File: config.mk
export PLATFORM = ihp-sg13g2
export DESIGN_NAME = countdown_timer
export DESIGN_NICKNAME = d
export VERILOG_FILES = /design/src/rtl/countdown_pkg.sv /design/src/rtl/countdown_timer.sv
export SDC_FILE = /design/constraint.sdc
export NUM_CORES = 1
export LEC_CHECK = 0
export BUFFER_PORTS_ARGS = -buffer_cell sg13g2_buf_2
export CAP_MARGIN = 20
export CORE_AREA = 35 35 98 101
export CTS_CLUSTER_SIZE = 4
export DETAILED_ROUTE_END_ITERATION = 6
export DIE_AREA = 0 0 133 136
export PLACE_DENSITY = 0.45
export SLEW_MARGIN = 20
export SYNTH_ARGS = -nofsm -noshare
export SYNTH_HDL_FRONTEND = slang
export SYNTH_SLANG_ARGS = --single-unit
File: constraint.sdc
create_clock -name clk -period 1 [get_ports clk]
set_input_delay 0.2 -clock clk [delete_from_list [all_inputs] [get_ports clk]]
set_output_delay 0.2 -clock clk [all_outputs]
set_load 0.03 [all_outputs]
File: src/rtl/countdown_pkg.sv
// Shared types and constants for the loadable down-counter timer.
package countdown_pkg;

  localparam int COUNTDOWN_WIDTH = 4;

  typedef enum logic [1:0] {
    IDLE = 2'b00,
    RUN  = 2'b01,
    DONE = 2'b10
  } cd_state_t;

endpackage

File: src/rtl/countdown_timer.sv
// Loadable down-counter with one-cycle terminal-count pulse.
// Optional periodic reload: define COUNTDOWN_TIMER_AUTORELOAD_EN.
module countdown_timer
  import countdown_pkg::*;
#(
  parameter int WIDTH = COUNTDOWN_WIDTH
) (
  input  logic             clk,
  input  logic             reset,
  input  logic             load_valid,
  output logic             load_ready,
  input  logic [WIDTH-1:0] load_value,
  input  logic             cnt_ena,
  input  logic             abort,
  output logic [WIDTH-1:0] count,
  output logic             busy,
  output logic             tc
);

  cd_state_t        state_q, state_d;
  logic [WIDTH-1:0] count_q, count_d;

`ifdef COUNTDOWN_TIMER_AUTORELOAD_EN
  logic [WIDTH-1:0] reload_q, reload_d;

  always_ff @(posedge clk or posedge reset) begin
    if (reset) reload_q <= '0;
    else       reload_q <= reload_d;
  end
`endif

  always_ff @(posedge clk or posedge reset) begin
    if (reset) begin
      state_q <= IDLE;
      count_q <= '0;
    end else begin
      state_q <= state_d;
      count_q <= count_d;
    end
  end

  always_comb begin
    state_d = state_q;
    count_d = count_q;
`ifdef COUNTDOWN_TIMER_AUTORELOAD_EN
    reload_d = reload_q;
`endif
    if (abort) begin
      // In IDLE this is a no-op and swallows any same-edge load.
      if (state_q != IDLE) begin
        state_d = IDLE;
        count_d = '0;
      end
`ifdef COUNTDOWN_TIMER_AUTORELOAD_EN
      reload_d = '0;
`endif
    end else begin
      unique case (state_q)
        IDLE: begin
          if (load_valid) begin
            count_d = load_value;
            state_d = (load_value == '0) ? DONE : RUN;
`ifdef COUNTDOWN_TIMER_AUTORELOAD_EN
            reload_d = load_value;
`endif
          end
        end
        RUN: begin
          if (cnt_ena) begin
            if (count_q > WIDTH'(1)) begin
              count_d = count_q - WIDTH'(1);
            end else begin
              count_d = '0;
              state_d = DONE;
            end
          end
        end
        DONE: begin
`ifdef COUNTDOWN_TIMER_AUTORELOAD_EN
          if (reload_q != '0) begin
            count_d = reload_q;
            state_d = RUN;
          end else begin
            state_d = IDLE;
          end
`else
          state_d = IDLE;
`endif
        end
        default: begin
          state_d = IDLE;
          count_d = '0;
        end
      endcase
    end
  end

  assign load_ready = (state_q == IDLE);
  assign busy       = (state_q == RUN);
  assign tc         = (state_q == DONE);
  assign count      = count_q;

endmodule

**After elaboration in Yosys (flattened, before gate mapping)**

Cells that the tools add are included.

- Add/subtract/negate cells: 1
- Order comparisons: 1
- Eq/ne operators: 7
- Muxes and demuxes: 13
- Reduce and logical (&&, ||, !) cells: 5

Operator list:

| kind | number |
|---|---|
| two-way mux 4 bit | 5 |
| two-way mux 2 bit | 6 |
| one-hot mux 4 bit (3 select lines) | 1 |
| AND reduction 4 bit | 2 |
| inequality test 3 bit, second input constant | 2 |
| > comparator 4 x 1 -> 1 bit, second input constant | 1 |
| logical NOT 4 bit | 1 |
| one-hot mux 2 bit (2 select lines) | 1 |
| subtractor 4 x 1 -> 4 bit, second input constant | 1 |
| inequality test 3 x 2 -> 1 bit, second input constant | 1 |
| equality test 2 x 1 -> 1 bit, second input constant | 1 |
| equality test 2 bit, second input constant | 1 |
| logical NOT 2 bit | 1 |
| inequality test 2 x 1 -> 1 bit, second input constant | 1 |
| inequality test 2 bit, second input constant | 1 |
| nonzero test 2 bit | 1 |

- Register bits after elaboration: 6
- Input port bits: 9

**Longest topological paths before layout**

Gate-level depths: netlist of run 1.

- Depth in word-level cells: 5
- Mapped depth: 5

**Least setup slack after synthesis of run 1**

Ideal clock, no wire load.

- Kind: reg-to-reg
- Start point: register state_q[1]
- End point: register count_q[0] (netlist: count[0])
- Library setup time: 123 ps
- Data arrival time: 902 ps
- Data required time: 877 ps
- Path slack: -25 ps
- Stages on the path, launching flop included: 5
- Path through: dfrbpq_1 nor2b_1 nand2_2 nand2_1 mux2_1

- Cells in the longest elaborated chain, start to end: 3

RTL lines:

| item | line | source |
|---|---|---|
| start, declared | countdown_timer.sv:20 | `cd_state_t state_q, state_d;` |
| start signal, assigned | countdown_timer.sv:37 | `state_q <= state_d;` |
| equality test 2 bit * | -- |  |
| net tc | countdown_timer.sv:17 | `output logic tc` |
| one-hot mux 4 bit (3 select lines) or inequality test 2 bit (tied branches) | -- |  |
| two-way mux 4 bit or AND reduction 4 bit (tied branches) | -- |  |
| end signal, assigned | countdown_timer.sv:38 | `count_q <= count_d;` |
| end, declared | countdown_timer.sv:21 | `logic [WIDTH-1:0] count_q, count_d;` |

Mark *: on every way through the listed nets, which the timed path passes. The rest lies on a longest branch.
A chain may end at the register's enable or synchronous reset.

**Worst setup path in the final report of run 1**

- Start point: register count_q[0] (netlist: count[0])
- End point: register count_q[2] (netlist: count[2])

- Cells in the longest elaborated chain, start to end: 5

RTL lines:

| item | line | source |
|---|---|---|
| subtractor 4 x 1 -> 4 bit or > comparator 4 x 1 -> 1 bit (tied branches) | countdown_timer.sv:71, countdown_timer.sv:70 |  |
| two-way mux 4 bit * | countdown_timer.sv:70 | `if (count_q > WIDTH'(1)) begin` |
| two-way mux 4 bit * | countdown_timer.sv:69 | `if (cnt_ena) begin` |
| one-hot mux 4 bit (3 select lines) * | countdown_timer.sv:58 | `unique case (state_q)` |
| two-way mux 4 bit * | countdown_timer.sv:48 | `if (abort) begin` |

Mark *: on every way between the ends. The rest lies on a longest branch, timed or not. The select of a mux whose other input is x is not followed.

==> metrics.md, run 1 <==
| Metric | Value |
|---|---|
| Status | finished, final reports clean |
| Die height | 136 um |
| Logic pwr share | 50.2% |
| Peak Freq | 1.080 GHz |
| Initial Util | 20.71% |
| Pins over their fanout limit | 0 |
| DRT Wirelength | 2077 um |
| Design Power | 0.001272 W |
| Power density over cell area | 1289 nW/um^2 |
| Max H-tree Level | 1 |
| Unique cell type count in the Yosys netlist | 25 |
| Drt pass-1 iters | 4 |
| Worst Path Required | 1.03 ns |
| TNS Setup | 0 ns |
| Vias in the first global route | 453 |
| Fin. max-slew vios | 0 |
| Crit-path leading delay family | simple AND/OR/NAND/NOR gates |
| Number of DRC markers in iteration 0 | 7 |
| Input/output buffers | 15 |
| Max-cap check violation count | 0 |
| Grt peak-use layer | Metal2 |
| Metal2 GRT Util | 4.057% |
| Root Buffer | buf_2 |
| Buf/Inv on CP | 0 |
| Avg Inst Size Synth | 15.14 um^2 |
| Final hold violations | 0 |
| RSZ-0062 raised after global routing | false |
| R2r startpoint | count[0] |
| Drt drc | 0 |
| DP Wirelength | 1832 um |
| Die Footprint | 18090 um^2 |
| Crit Path Class | reg2reg |
| Nets | 86 |
| Clk network pwr share | 8.6% |
| Tightest Hold Check Type | in2reg |
| Worst Path Max Fanout | 5 |
| Global route overflow | 0 |
| Total GRT Usage | 1.528% |
| Skew final | 0.001846 ns |
| CP Launch Type | register |
| Period utilisation layout | 92.56% |
| Tapcell Cnt | 0 |
| Area Growth Syn to Fin | 25.35% |
| Worst path cell trace | nor3_1 -> nand4_1 -> a221oi_1 -> a21o_1 |
| CTS tree | done |
| Largest net degree at the start of global routing | 9 |
| Clock sinks | 6 |
| Maximum root-to-sink buffer count | 2 |
| Internal | 0.0008027 W |
| Metal3 Use GR | 2.267% |
| Max-slew headroom | 91.70% |
| Sequential Power Share | 41.2% |
| Yosys reg bits | 6 |
| Antenna violations before repair | 0 |
| Setup violations, final | 0 |
| Sw Ratio | 36.89% |
| CP endpoint kind | register |
| Row count | 16 |
| CP max-delay cell | dfrbpq_1 |
| Worst Tran Pin Value | 0.2082 ns |
| Switching pwr | 0.0004693 W |
| Leakage | 176.3 nW |
| Final ANT Viol Nets | 0 |
| DR vias | 439 |
| Hold_sp | load_value[3] |
| Cells after Synth | 52 |
| # diodes | 0 |
| Clock slew at reported path FFs | 0.04 ns |
| # hold bufs at CTS | 0 |
| Post-synth net total | 61 |
| Vias per cell | 5.853 |
| Worst Setup SP | count[0] |
| Register area share after synthesis | 37.33% |
| First-pass GRT wire length | 2980 um |
| IO Count | 16 |
| Yosys warns | 1 |
| Crit path DAT | 0.95 ns |
| Core box area | 3803 um^2 |
| VDD IR-drop max | 0.006011 V |
| Post-layout minimum cycle time | 0.9256 ns |
| CP peak stage delay | 0.21 ns |
| Share of layout cells above drive strength 1 | 38.67% |
| Die width | 133 um |
| Metal4 Track Usage GR | 0% |
| Worst skew pair latency | 0.14 ns |
| CTS Buf Count | 3 |
| Mapped Area | 787.5 um^2 |
| Wire per inst | 27.69 um |
| GPL Wtd Cong | 0.5107 |
[area by class of cell]
| type | instances | area, um^2 |
|---|---|---|
| clock buffers | 3 | 27.22 |
| multi-input cells | 42 | 457.2 |
| flip-flops and latches | 6 | 297.6 |
| inverters | 3 | 16.33 |
| repair buffers | 21 | 188.7 |
| fillers | 282 | 2816 |
[final timing paths]
check                           slack (ns)  cells past startpoint    endpoint
worst max-delay path                  0.07                      4    count[2]
worst min-delay path                  0.31                      3    count[3]
worst max register to register        0.07                      4    count[2]
worst min register to register        0.33                      1    count[3]
max in group asynchronous             0.59                      2  state_q[1]
min in group asynchronous             0.39                      2  state_q[0]
[kinds of logic (layout without fill, tap and decap cells)]
logic type,after synthesis,in the layout,synth area share [%]
AND/OR/NAND/NOR,31,31,39.17
AO/OA/AOI/OAI,9,9,13.82
flip-flops,6,6,37.33
buffers and inverters,4,27,5.069
multiplexers,2,2,4.609
[per-layer routing]
metal,vias to the layer above,wire length [um]
Metal4,0,9
Metal3,2,821
Metal2,196,1245
Metal1,241,-
Metal5,-,0
[Yosys cell counts]
library cell / number / share of area [%]
nor2_2: 2 / 2.8
nor2b_1: 2 / 2.3
nor2_1: 3 / 2.8
nand3_1: 4 / 4.6
nand2b_1: 1 / 1.2
and2_1: 1 / 1.2
or2_1: 1 / 1.2
and4_1: 1 / 1.8
a22oi_1: 1 / 1.4
nand2_2: 2 / 2.8
a21o_1: 4 / 6.5
nand2_1: 4 / 3.7
nor3_1: 1 / 1.2
buf_8: 1 / 3.0
nand3b_1: 1 / 1.6
a221oi_1: 2 / 3.7
nor4_1: 1 / 1.4
or3_1: 1 / 1.6
mux2_1: 2 / 4.6
nor2b_2: 1 / 1.6
o21ai_1: 2 / 2.3
nor3_2: 1 / 2.1
inv_1: 3 / 2.1
dfrbpq_1: 6 / 37
nand4_1: 4 / 5.5
[power groups by stage]
stage / logic (W) / clock network [W] / registers [W]
floorplan: 0.000393 / 0 / 0.000566
global placement: 0.000648 / 0 / 0.000514
detailed placement: 0.000641 / 0 / 0.000517
CTS: 0.000643 / 0.000113 / 0.000513
global route: 0.000691 / 0.000122 / 0.000532
finish: 0.000638 / 0.000110 / 0.000524
[worst register-to-register path: stages (launching register included)]
cell      delay, ns
dfrbpq_1       0.21
nor3_1         0.17
nand4_1        0.15
a221oi_1       0.18
a21o_1         0.11
[sequential cells by signal (all words and copies together), names as in the netlist]
register / flops
count: 4
state_q: 2
[what timing repair did]
item,in CTS,in global routing
resized for setup,0,3
setup endpoints to repair,0,2
setup buffers,0,1
[through the flow]
stage | area, um^2 | util (%) | cells | setup slack [ns] | hold WS [ns]
2_1_floorplan | 791.1 | - | 52 | 0.05532 | 0.3360
3_3_place_gp | 950.7 | 25.00 | 72 | 0.04171 | 0.3193
5_1_grt | 987.0 | 25.95 | 75 | 0.0002256 | 0.2998
6_report | 987.0 | 25.95 | 75 | 0.07436 | 0.3076
4_1_cts | 978.0 | 25.72 | 75 | 0.03832 | 0.3028
3_5_place_dp | 950.7 | 25.00 | 72 | 0.05772 | 0.3200
[cell usage in the layout (no fill, tap or decap), types with 3 or more instances in the layout]
cell type | Yosys | layout
a21o_1 | 4 | 4
dfrbpq_1 | 6 | 4
nand2_1 | 4 | 4
buf_1 | 0 | 4
nor2_1 | 3 | 3
inv_1 | 3 | 3
nand4_1 | 4 | 4
buf_2 | 0 | 19
nand3_1 | 4 | 4
Power figures use the tool's default switching activity.
==> inputs of run 2 (changes only) <==
--- a/config.mk
+++ b/config.mk
@@ -7,10 +7,10 @@
 export LEC_CHECK = 0
 export BUFFER_PORTS_ARGS = -buffer_cell sg13g2_buf_2
 export CAP_MARGIN = 20
-export CORE_AREA = 35 35 98 101
+export CORE_AREA = 30 30 93 96
 export CTS_CLUSTER_SIZE = 4
 export DETAILED_ROUTE_END_ITERATION = 6
-export DIE_AREA = 0 0 133 136
+export DIE_AREA = 0 0 123 126
 export PLACE_DENSITY = 0.45
 export SLEW_MARGIN = 20
 export SYNTH_ARGS = -nofsm -noshare
==> run 2 against run 1 <==
Effect of this change:
- non-clock buffer count up 2
- wire length shrank 6.0%
- clock skew is essentially flat
==> metrics.md, run 2 (synthesis gave the netlist of run 1 again) <==
| Metric | Value |
|---|---|
| Status | finished, final reports clean |
| Routed wl Metal4 | 35 um (+290%) |
| Tightest Hold Check Type | in2reg |
| Worst Setup SP | count[1] |
| Crit Path Class | reg2reg |
| Maximum root-to-sink buffer count | 2 (unchanged) |
| Sequential Power Share | 40.9% (-0.3 points) |
| Area Growth Syn to Fin | 27.19% |
| Setup violations, final | 0 (unchanged) |
| Commonest non-fill, non-tap cells in the layout | 21 x buf_2, 6 x dfrbpq_1, 5 x buf_1 |
| CP peak stage delay | 0.24 ns (+0.03 ns) |
| # diodes | 0 (unchanged) |
| Most common cell after layout, fill and taps aside | buf_2 |
| CP max-delay cell | dfrbpq_1 |
| VDD IR-drop max | 0.002447 V (-59%) |
| Pins over their fanout limit | 0 (unchanged) |
| Clk network pwr share | 8.3% (-0.3 points) |
| Post-place setup slack | 0.01212 ns (-0.04560 ns) |
| Clock sinks | 6 (unchanged) |
| Worst Tran Pin Value | 0.2073 ns (-0.0008924 ns) |
| Fin. max-slew vios | 0 (unchanged) |
| Reg-to-reg setup timing slack | 0.05 ns (-0.03 ns) |
| RSZ-0062 raised after global routing | false |
| Setup slack after layout | 0.04523 ns (-0.02913 ns) |
| Number of DRC markers in iteration 0 | 33 (+26) |
| Root Buffer | buf_2 |
| TNS Setup | 0 ns (unchanged) |
| Antenna violations before repair | 0 (unchanged) |
| Share of layout cells above drive strength 1 | 37.66% (-1.0 points) |
| Metal3 routed WL | 731 um (-11%) |
| Initial Util | 19.64% (-1.1 points) |
| Clock slew at reported path FFs | 0.04 ns (about the same) |
| Sw Ratio | 37.14% (+0.25 points) |
| Leakage | 189.1 nW (+7.3%) |
| Power density over cell area | 1271 nW/um^2 (-1.4%) |
| Core box area | 4010 um^2 (+5.4%) |
| Input/output buffers | 15 (unchanged) |
| Post-layout minimum cycle time | 0.9548 ns (+0.02913 ns) |
| First-pass GRT wire length | 3060 um (+2.7%) |
| Nets | 88 (+2.3%) |
| GPL Wtd Cong | 0.4905 (-4.0%) |
| Wire per inst | 25.35 um (-8.5%) |
| Worst path cell trace | or3_1 -> nand4_1 -> a221oi_1 -> a21o_1 |
| Worst r2r dst | count[2] |
| Final ANT Viol Nets | 0 (unchanged) |
| Logic pwr share | 50.7% (+0.5 points) |
| CP endpoint kind | register |
| Final Util | 24.98% (-0.98 points) |
| Worst Path Max Fanout | 6 (+1) |
| CTS tree | done |
| Worst Path Required | 1.03 ns (about the same) |
| Die height | 126 um (-7.4%) |
| CP Launch Type | register |
| Tapcell Cnt | 0 (unchanged) |
| Die width | 123 um (-7.5%) |
| Worst Setup EP | count[2] |
| Total GRT Usage | 1.804% (+0.28 points) |
| Global route overflow | 0 (unchanged) |
| Vias per cell | 5.844 (-0.16%) |
| Worst skew pair latency | 0.14 ns (about the same) |
| Max-cap check violation count | 0 (unchanged) |
| Max-slew headroom | 91.73% (about the same) |
| Die Footprint | 15500 um^2 (-14%) |
| Row count | 17 (+1) |
| Vias in the first global route | 468 (+3.3%) |
| Max FFs per register | 4 (unchanged) |
| Register area | 293.9 um^2 (-1.2%) |
| CTS Buf Count | 3 (unchanged) |
| Internal | 0.0008000 W (-0.33%) |
| DR vias | 450 (+2.5%) |
| Drt pass-1 iters | 3 (-1) |
| Switching pwr | 0.0004728 W (+0.75%) |
| Skew final | 0.001679 ns (-0.0001670 ns) |
| Worst reg2reg path depth | 4 (unchanged) |
| DRT Wirelength | 1952 um (-6.0%) |
| Largest net degree at the start of global routing | 8 (-1) |
| DRT Metal2 WL | 1185 um (-4.8%) |
| R2r startpoint | count[1] |
| Drt drc | 0 (unchanged) |
| Number of fill cells in the layout | 296 (+5.0%) |
| Final hold violations | 0 (unchanged) |
| Peak Freq | 1.047 GHz (-3.1%) |
| IO Count | 16 (unchanged) |
| Area of the multi-input gates | 464.5 um^2 (+1.6%) |
| Period utilisation layout | 95.48% (+2.9 points) |
| Crit path DAT | 0.98 ns (+0.03 ns) |
| Max H-tree Level | 1 (unchanged) |
| DP Wirelength | 1705 um (-6.9%) |
## run 2: cell types whose count changed in the layout (fill, tap and decap cells not counted)
cell and delta:
buf_2 +2, dfrbpq_2 -2, nor3_1 -1, buf_4 -1, buf_1 +1, nor3_2 +1
dfrbpq_1 +2
## run 2: worst min path at each step
| stage | from | to | slack, ns | cells past startpoint |
|---|---|---|---|---|
| after floorplan | abort | state_q[1] | 0.34 | 3 |
| after global placement | count[2] | count[2] | 0.34 | 1 |
| after detailed placement | count[3] | count[3] | 0.32 | 1 |
| after CTS | load_value[3] | count[3] | 0.30 | 3 |
| after global routing | load_value[3] | count[3] | 0.29 | 3 |
| final | load_value[3] | count[3] | 0.30 | 3 |
## run 2: area by class of cell
cell class	count	share of cell area (%)
sequential	6	29.35
clock buffer	3	2.717
timing repair buffer	23	19.93
inverter	3	1.630
multi-input combinational	42	46.38
## run 2: power groups by stage
stage | clock network, W | registers [W] | logic (W)
floorplan | 0 | 0.000566 | 0.000393
global placement | 0 | 0.000522 | 0.000650
detailed placement | 0 | 0.000522 | 0.000648
CTS | 0.000109 | 0.000518 | 0.000650
global route | 0.000122 | 0.000530 | 0.000705
finish | 0.000106 | 0.000521 | 0.000646
## run 2: critical path, delay by kind of cell, from the launching register on
kind | cells | cell delay [ns]
AND/OR/NAND/NOR | 2 | 0.31
flip-flops | 1 | 0.24
AO/OA/AOI/OAI | 2 | 0.29
## run 2: timing repair
item	4_1_cts	5_1_grt
setup buffers	0	0
setup endpoints to repair	0	1
resized for setup	0	1
hold buffers	0	0
## run 2: routing by layer
layer   GRT usage (%)  share of wire [%]  vias to the layer above
Metal4              0                1.8                        0
Metal5              0                  0                        -
Metal3          2.476                 37                       10
Metal2          5.079                 61                      195
Metal1              -                  -                      245
## run 2: per-stage QoR
step | cell area, um^2 | total power (W) | std cells | hold slack [ns]
after floorplan | 791.1 | 0.0009591 | 52 | 0.3360
after global placement | 967.1 | 0.001173 | 74 | 0.3381
after detailed placement | 967.1 | 0.001170 | 74 | 0.3244
after CTS | 994.3 | 0.001278 | 77 | 0.3002
after global routing | 1002 | 0.001358 | 77 | 0.2936
final | 1002 | 0.001273 | 77 | 0.3023
==> inputs of run 3 (changes only) <==
--- a/config.mk
+++ b/config.mk
@@ -5,13 +5,15 @@
 export SDC_FILE = /design/constraint.sdc
 export NUM_CORES = 1
 export LEC_CHECK = 0
+export ABC_AREA = 1
 export BUFFER_PORTS_ARGS = -buffer_cell sg13g2_buf_2
 export CAP_MARGIN = 20
 export CORE_AREA = 30 30 93 96
 export CTS_CLUSTER_SIZE = 4
 export DETAILED_ROUTE_END_ITERATION = 6
 export DIE_AREA = 0 0 123 126
-export PLACE_DENSITY = 0.45
+export GPL_ROUTABILITY_DRIVEN = 0
+export PLACE_DENSITY = 0.44
 export SLEW_MARGIN = 20
 export SYNTH_ARGS = -nofsm -noshare
 export SYNTH_HDL_FRONTEND = slang
==> run 3 against run 2 <==
Effect of this change:
- core utilization is 1.6 points lower
- power is 1.8% lower
- critical endpoint is now tc
- design area is 6.3% lower
- combinational power is 9.1% lower
- via count is 8.2% lower
- worst setup slack better by 0.080 ns
- area after synthesis is 1.6% lower
==> metrics.md, run 3 <==
| Metric | Value |
|---|---|
| Layout Cells excl Fill | 83 (+7.8%) |
| Tightest Hold Check Type | in2reg |
| TNS Setup | 0 ns (unchanged) |
| Top cells by instance count after synthesis | 29 x nand2_1, 6 x dfrbpq_1, 6 x inv_1, 6 x nor2_1 |
| Sw Ratio | 39.79% (+2.6 points) |
| Skew final | 0.001173 ns (-0.0005056 ns) |
| Hold_sp | load_value[2] |
| Most common cell in the synthesized netlist | nand2_1 |
| Avg Inst Size Synth | 11.92 um^2 (-21%) |
| Largest net degree at the start of global routing | 7 (-1) |
| Drt pass-1 iters | 4 (+1) |
| CP endpoint kind | primary output |
| Total GRT Usage | 1.694% (-0.11 points) |
| # hold bufs at CTS | 0 (unchanged) |
| First-pass GRT wire length | 2887 um (-5.7%) |
| CTS tree | done |
| Leakage | 192.9 nW (+2.0%) |
| Vias in the first global route | 488 (+4.3%) |
| Die width | 123 um (unchanged) |
| Area Growth Syn to Fin | 21.08% |
| Global route overflow | 0 (unchanged) |
| Max-cap check violation count | 0 (unchanged) |
| Core box area | 4010 um^2 (unchanged) |
| Root Buffer | buf_2 |
| Max FFs per register | 4 (unchanged) |
| Number of DRC markers in iteration 0 | 10 (-70%) |
| Sequential Power Share | 44.5% (+3.6 points) |
| Pins over their fanout limit | 0 (unchanged) |
| Maximum root-to-sink buffer count | 2 (unchanged) |
| Worst reg2reg path depth | 5 (+1) |
| IO Count | 16 (unchanged) |
| RSZ-0062 raised after global routing | false |
| Crit Path Class | reg2out |
| Peak Freq | 1.143 GHz (+9.2%) |
| Switching pwr | 0.0004976 W (+5.2%) |
| CP Launch Type | register |
| Main synth FF type | dfrbpq_1 |
| Clk network pwr share | 8.5% (+0.2 points) |
| Cell taking the most area after synthesis | dfrbpq_1 |
| Clock sinks | 6 (unchanged) |
| DRT Wirelength | 1730 um (-11%) |
| Wire per inst | 20.84 um (-18%) |
| Register area | 293.9 um^2 (unchanged) |
| Worst Path Max Fanout | 5 (-1) |
| Mapped Area | 774.7 um^2 (-1.6%) |
| Worst skew pair latency | 0.14 ns (about the same) |
| Drt drc | 0 (unchanged) |
| Sink of the worst hold path | count[2] |
| Max-slew headroom | 92.50% (+0.77 points) |
| Max H-tree Level | 1 (unchanged) |
| Cells after Synth | 65 (+25%) |
| Yosys warns | 1 (unchanged) |
| Top cells by area, synth | dfrbpq_1 38%, nand2_1 27%, nor2_1 5.6%, inv_1 4.2%, nor3_2 4.2% |
| Most common cell after layout, fill and taps aside | nand2_1 |
| Reg-to-reg setup timing slack | 0.13 ns (+0.08 ns) |
| Die height | 126 um (unchanged) |
| Status | finished, final reports clean |
| CTS-repair resized insts | 0 (unchanged) |
| CTS Buf Count | 3 (unchanged) |
| Input/output buffers | 15 (unchanged) |
| Hold Path Stages | 5 (+2) |
| Row count | 17 (unchanged) |
| Post-synth net total | 74 (+21%) |
| Share of layout cells above drive strength 1 | 31.33% (-6.3 points) |
| Unique cell type count in the Yosys netlist | 15 (-40%) |
| Initial Util | 19.32% (-0.32 points) |
| Final hold violations | 0 (unchanged) |
| Synth top area share | 37.94% (+0.61 points) |
| Final ANT Viol Nets | 0 (unchanged) |
| Worst Tran Pin Value | 0.1881 ns (-0.01928 ns) |
| DP Cell Count | 80 (+8.1%) |
| Crit path DAT | 0.67 ns (-0.31 ns) |
| # diodes | 0 (unchanged) |
| R2r startpoint | state_q[1] |
| Commonest non-fill, non-tap cells in the layout | 29 x nand2_1, 18 x buf_2, 6 x inv_1, 6 x nor2_1, 6 x dfrbpq_1 |
| Vias per cell | 4.976 (-15%) |
| Number of fill cells in the layout | 300 (+1.4%) |
| Tapcell Cnt | 0 (unchanged) |
| Register area share after synthesis | 37.94% (+0.61 points) |
| DR vias | 413 (-8.2%) |
| DP Wirelength | 1551 um (-9.0%) |
| Post-layout minimum cycle time | 0.8746 ns (-0.08014 ns) |
| Internal | 0.0007528 W (-5.9%) |
| Post-CTS Setup Bufs | 0 (unchanged) |
| Worst r2r dst | count[3] |
| Setup violations, final | 0 (unchanged) |
| Clock slew at reported path FFs | 0.04 ns (about the same) |
| Worst Path Required | 0.80 ns (-0.23 ns) |
| VDD IR-drop max | 0.003523 V (+44%) |
| Antenna violations before repair | 0 (unchanged) |
| Logic pwr share | 46.9% (-3.8 points) |
| Period utilisation layout | 87.46% (-8.0 points) |
| Area of the multi-input gates | 433.6 um^2 (-6.6%) |
| Fin. max-slew vios | 0 (unchanged) |
| Power density over cell area | 1333 nW/um^2 (+4.9%) |
| Die Footprint | 15500 um^2 (unchanged) |
| Yosys reg bits | 6 (unchanged) |
| Nets | 94 (+6.8%) |
-- run 3: changes by cell type after synthesis, sizes merged, moves of 2 or more --
cell	delta
nand2	+24
inv	+5
a21o	-4
nand4	-4
nor2	+3
a221oi	-2
mux2	-2
nand3	-2
nor3	+2
xnor2	+2
-- run 3: power groups by stage --
stage | clock network, W | logic (W) | registers [W]
after floorplan | 0 | 0.000354 | 0.000612
after global placement | 0 | 0.000603 | 0.000563
after detailed placement | 0 | 0.000601 | 0.000565
after CTS | 0.000112 | 0.000604 | 0.000561
after global routing | 0.000121 | 0.000669 | 0.000574
final | 0.000107 | 0.000587 | 0.000557
-- run 3: cell type report --
| class | instances | share of cell area (%) |
|---|---|---|
| Inverter | 8 | 5.029 |
| Timing Repair Buffer | 15 | 14.51 |
| Clock buffer | 3 | 2.901 |
| Multi-Input combinational cell | 51 | 46.23 |
| Sequential cell | 6 | 31.33 |
-- run 3: cells by family (layout without fill, tap and decap cells) --
group,after synthesis,count (layout),synth area share [%]
AO/OA/AOI/OAI,2,2,2.342
XOR/XNOR,2,2,3.747
buffers and inverters,8,26,6.089
flip-flops,6,6,37.94
AND/OR/NAND/NOR,47,47,49.88
-- run 3: how the worst max path moves through the flow --
stage / start / to / depth (start not counted)
after floorplan: state_q[1] / count[0] / 5
after global routing: state_q[1] / count[3] / 5
final: state_q[1] / tc / 2
after global placement: abort / count[2] / 5
after CTS: state_q[1] / tc / 2
after detailed placement: abort / count[3] / 5
-- run 3: metrics by stage --
step,power [W],cell area [um^2],hold slack (ns),utilization [%],setup WS [ns]
after global placement,0.001166,910.8,0.3418,22.71,0.09060
final,0.001251,938.0,0.3205,23.39,0.1254
after floorplan,0.0009656,774.7,0.3533,-,0.07784
after global routing,0.001364,938.0,0.3353,23.39,0.01625
after CTS,0.001277,938.0,0.3225,23.39,0.1163
after detailed placement,0.001166,910.8,0.3313,22.71,0.06283
-- run 3: metal layers --
layer	vias up	track usage, %	wire (um)
Metal1	239	-	-
Metal2	174	3.376	750
Metal3	0	3.377	979
Metal4	0	0	0
Metal5	-	0	0
-- run 3: worst max-delay path: stages (launching register included) --
cell and delay (ns):
dfrbpq_1 0.24, nor2b_1 0.15, buf_2 0.14
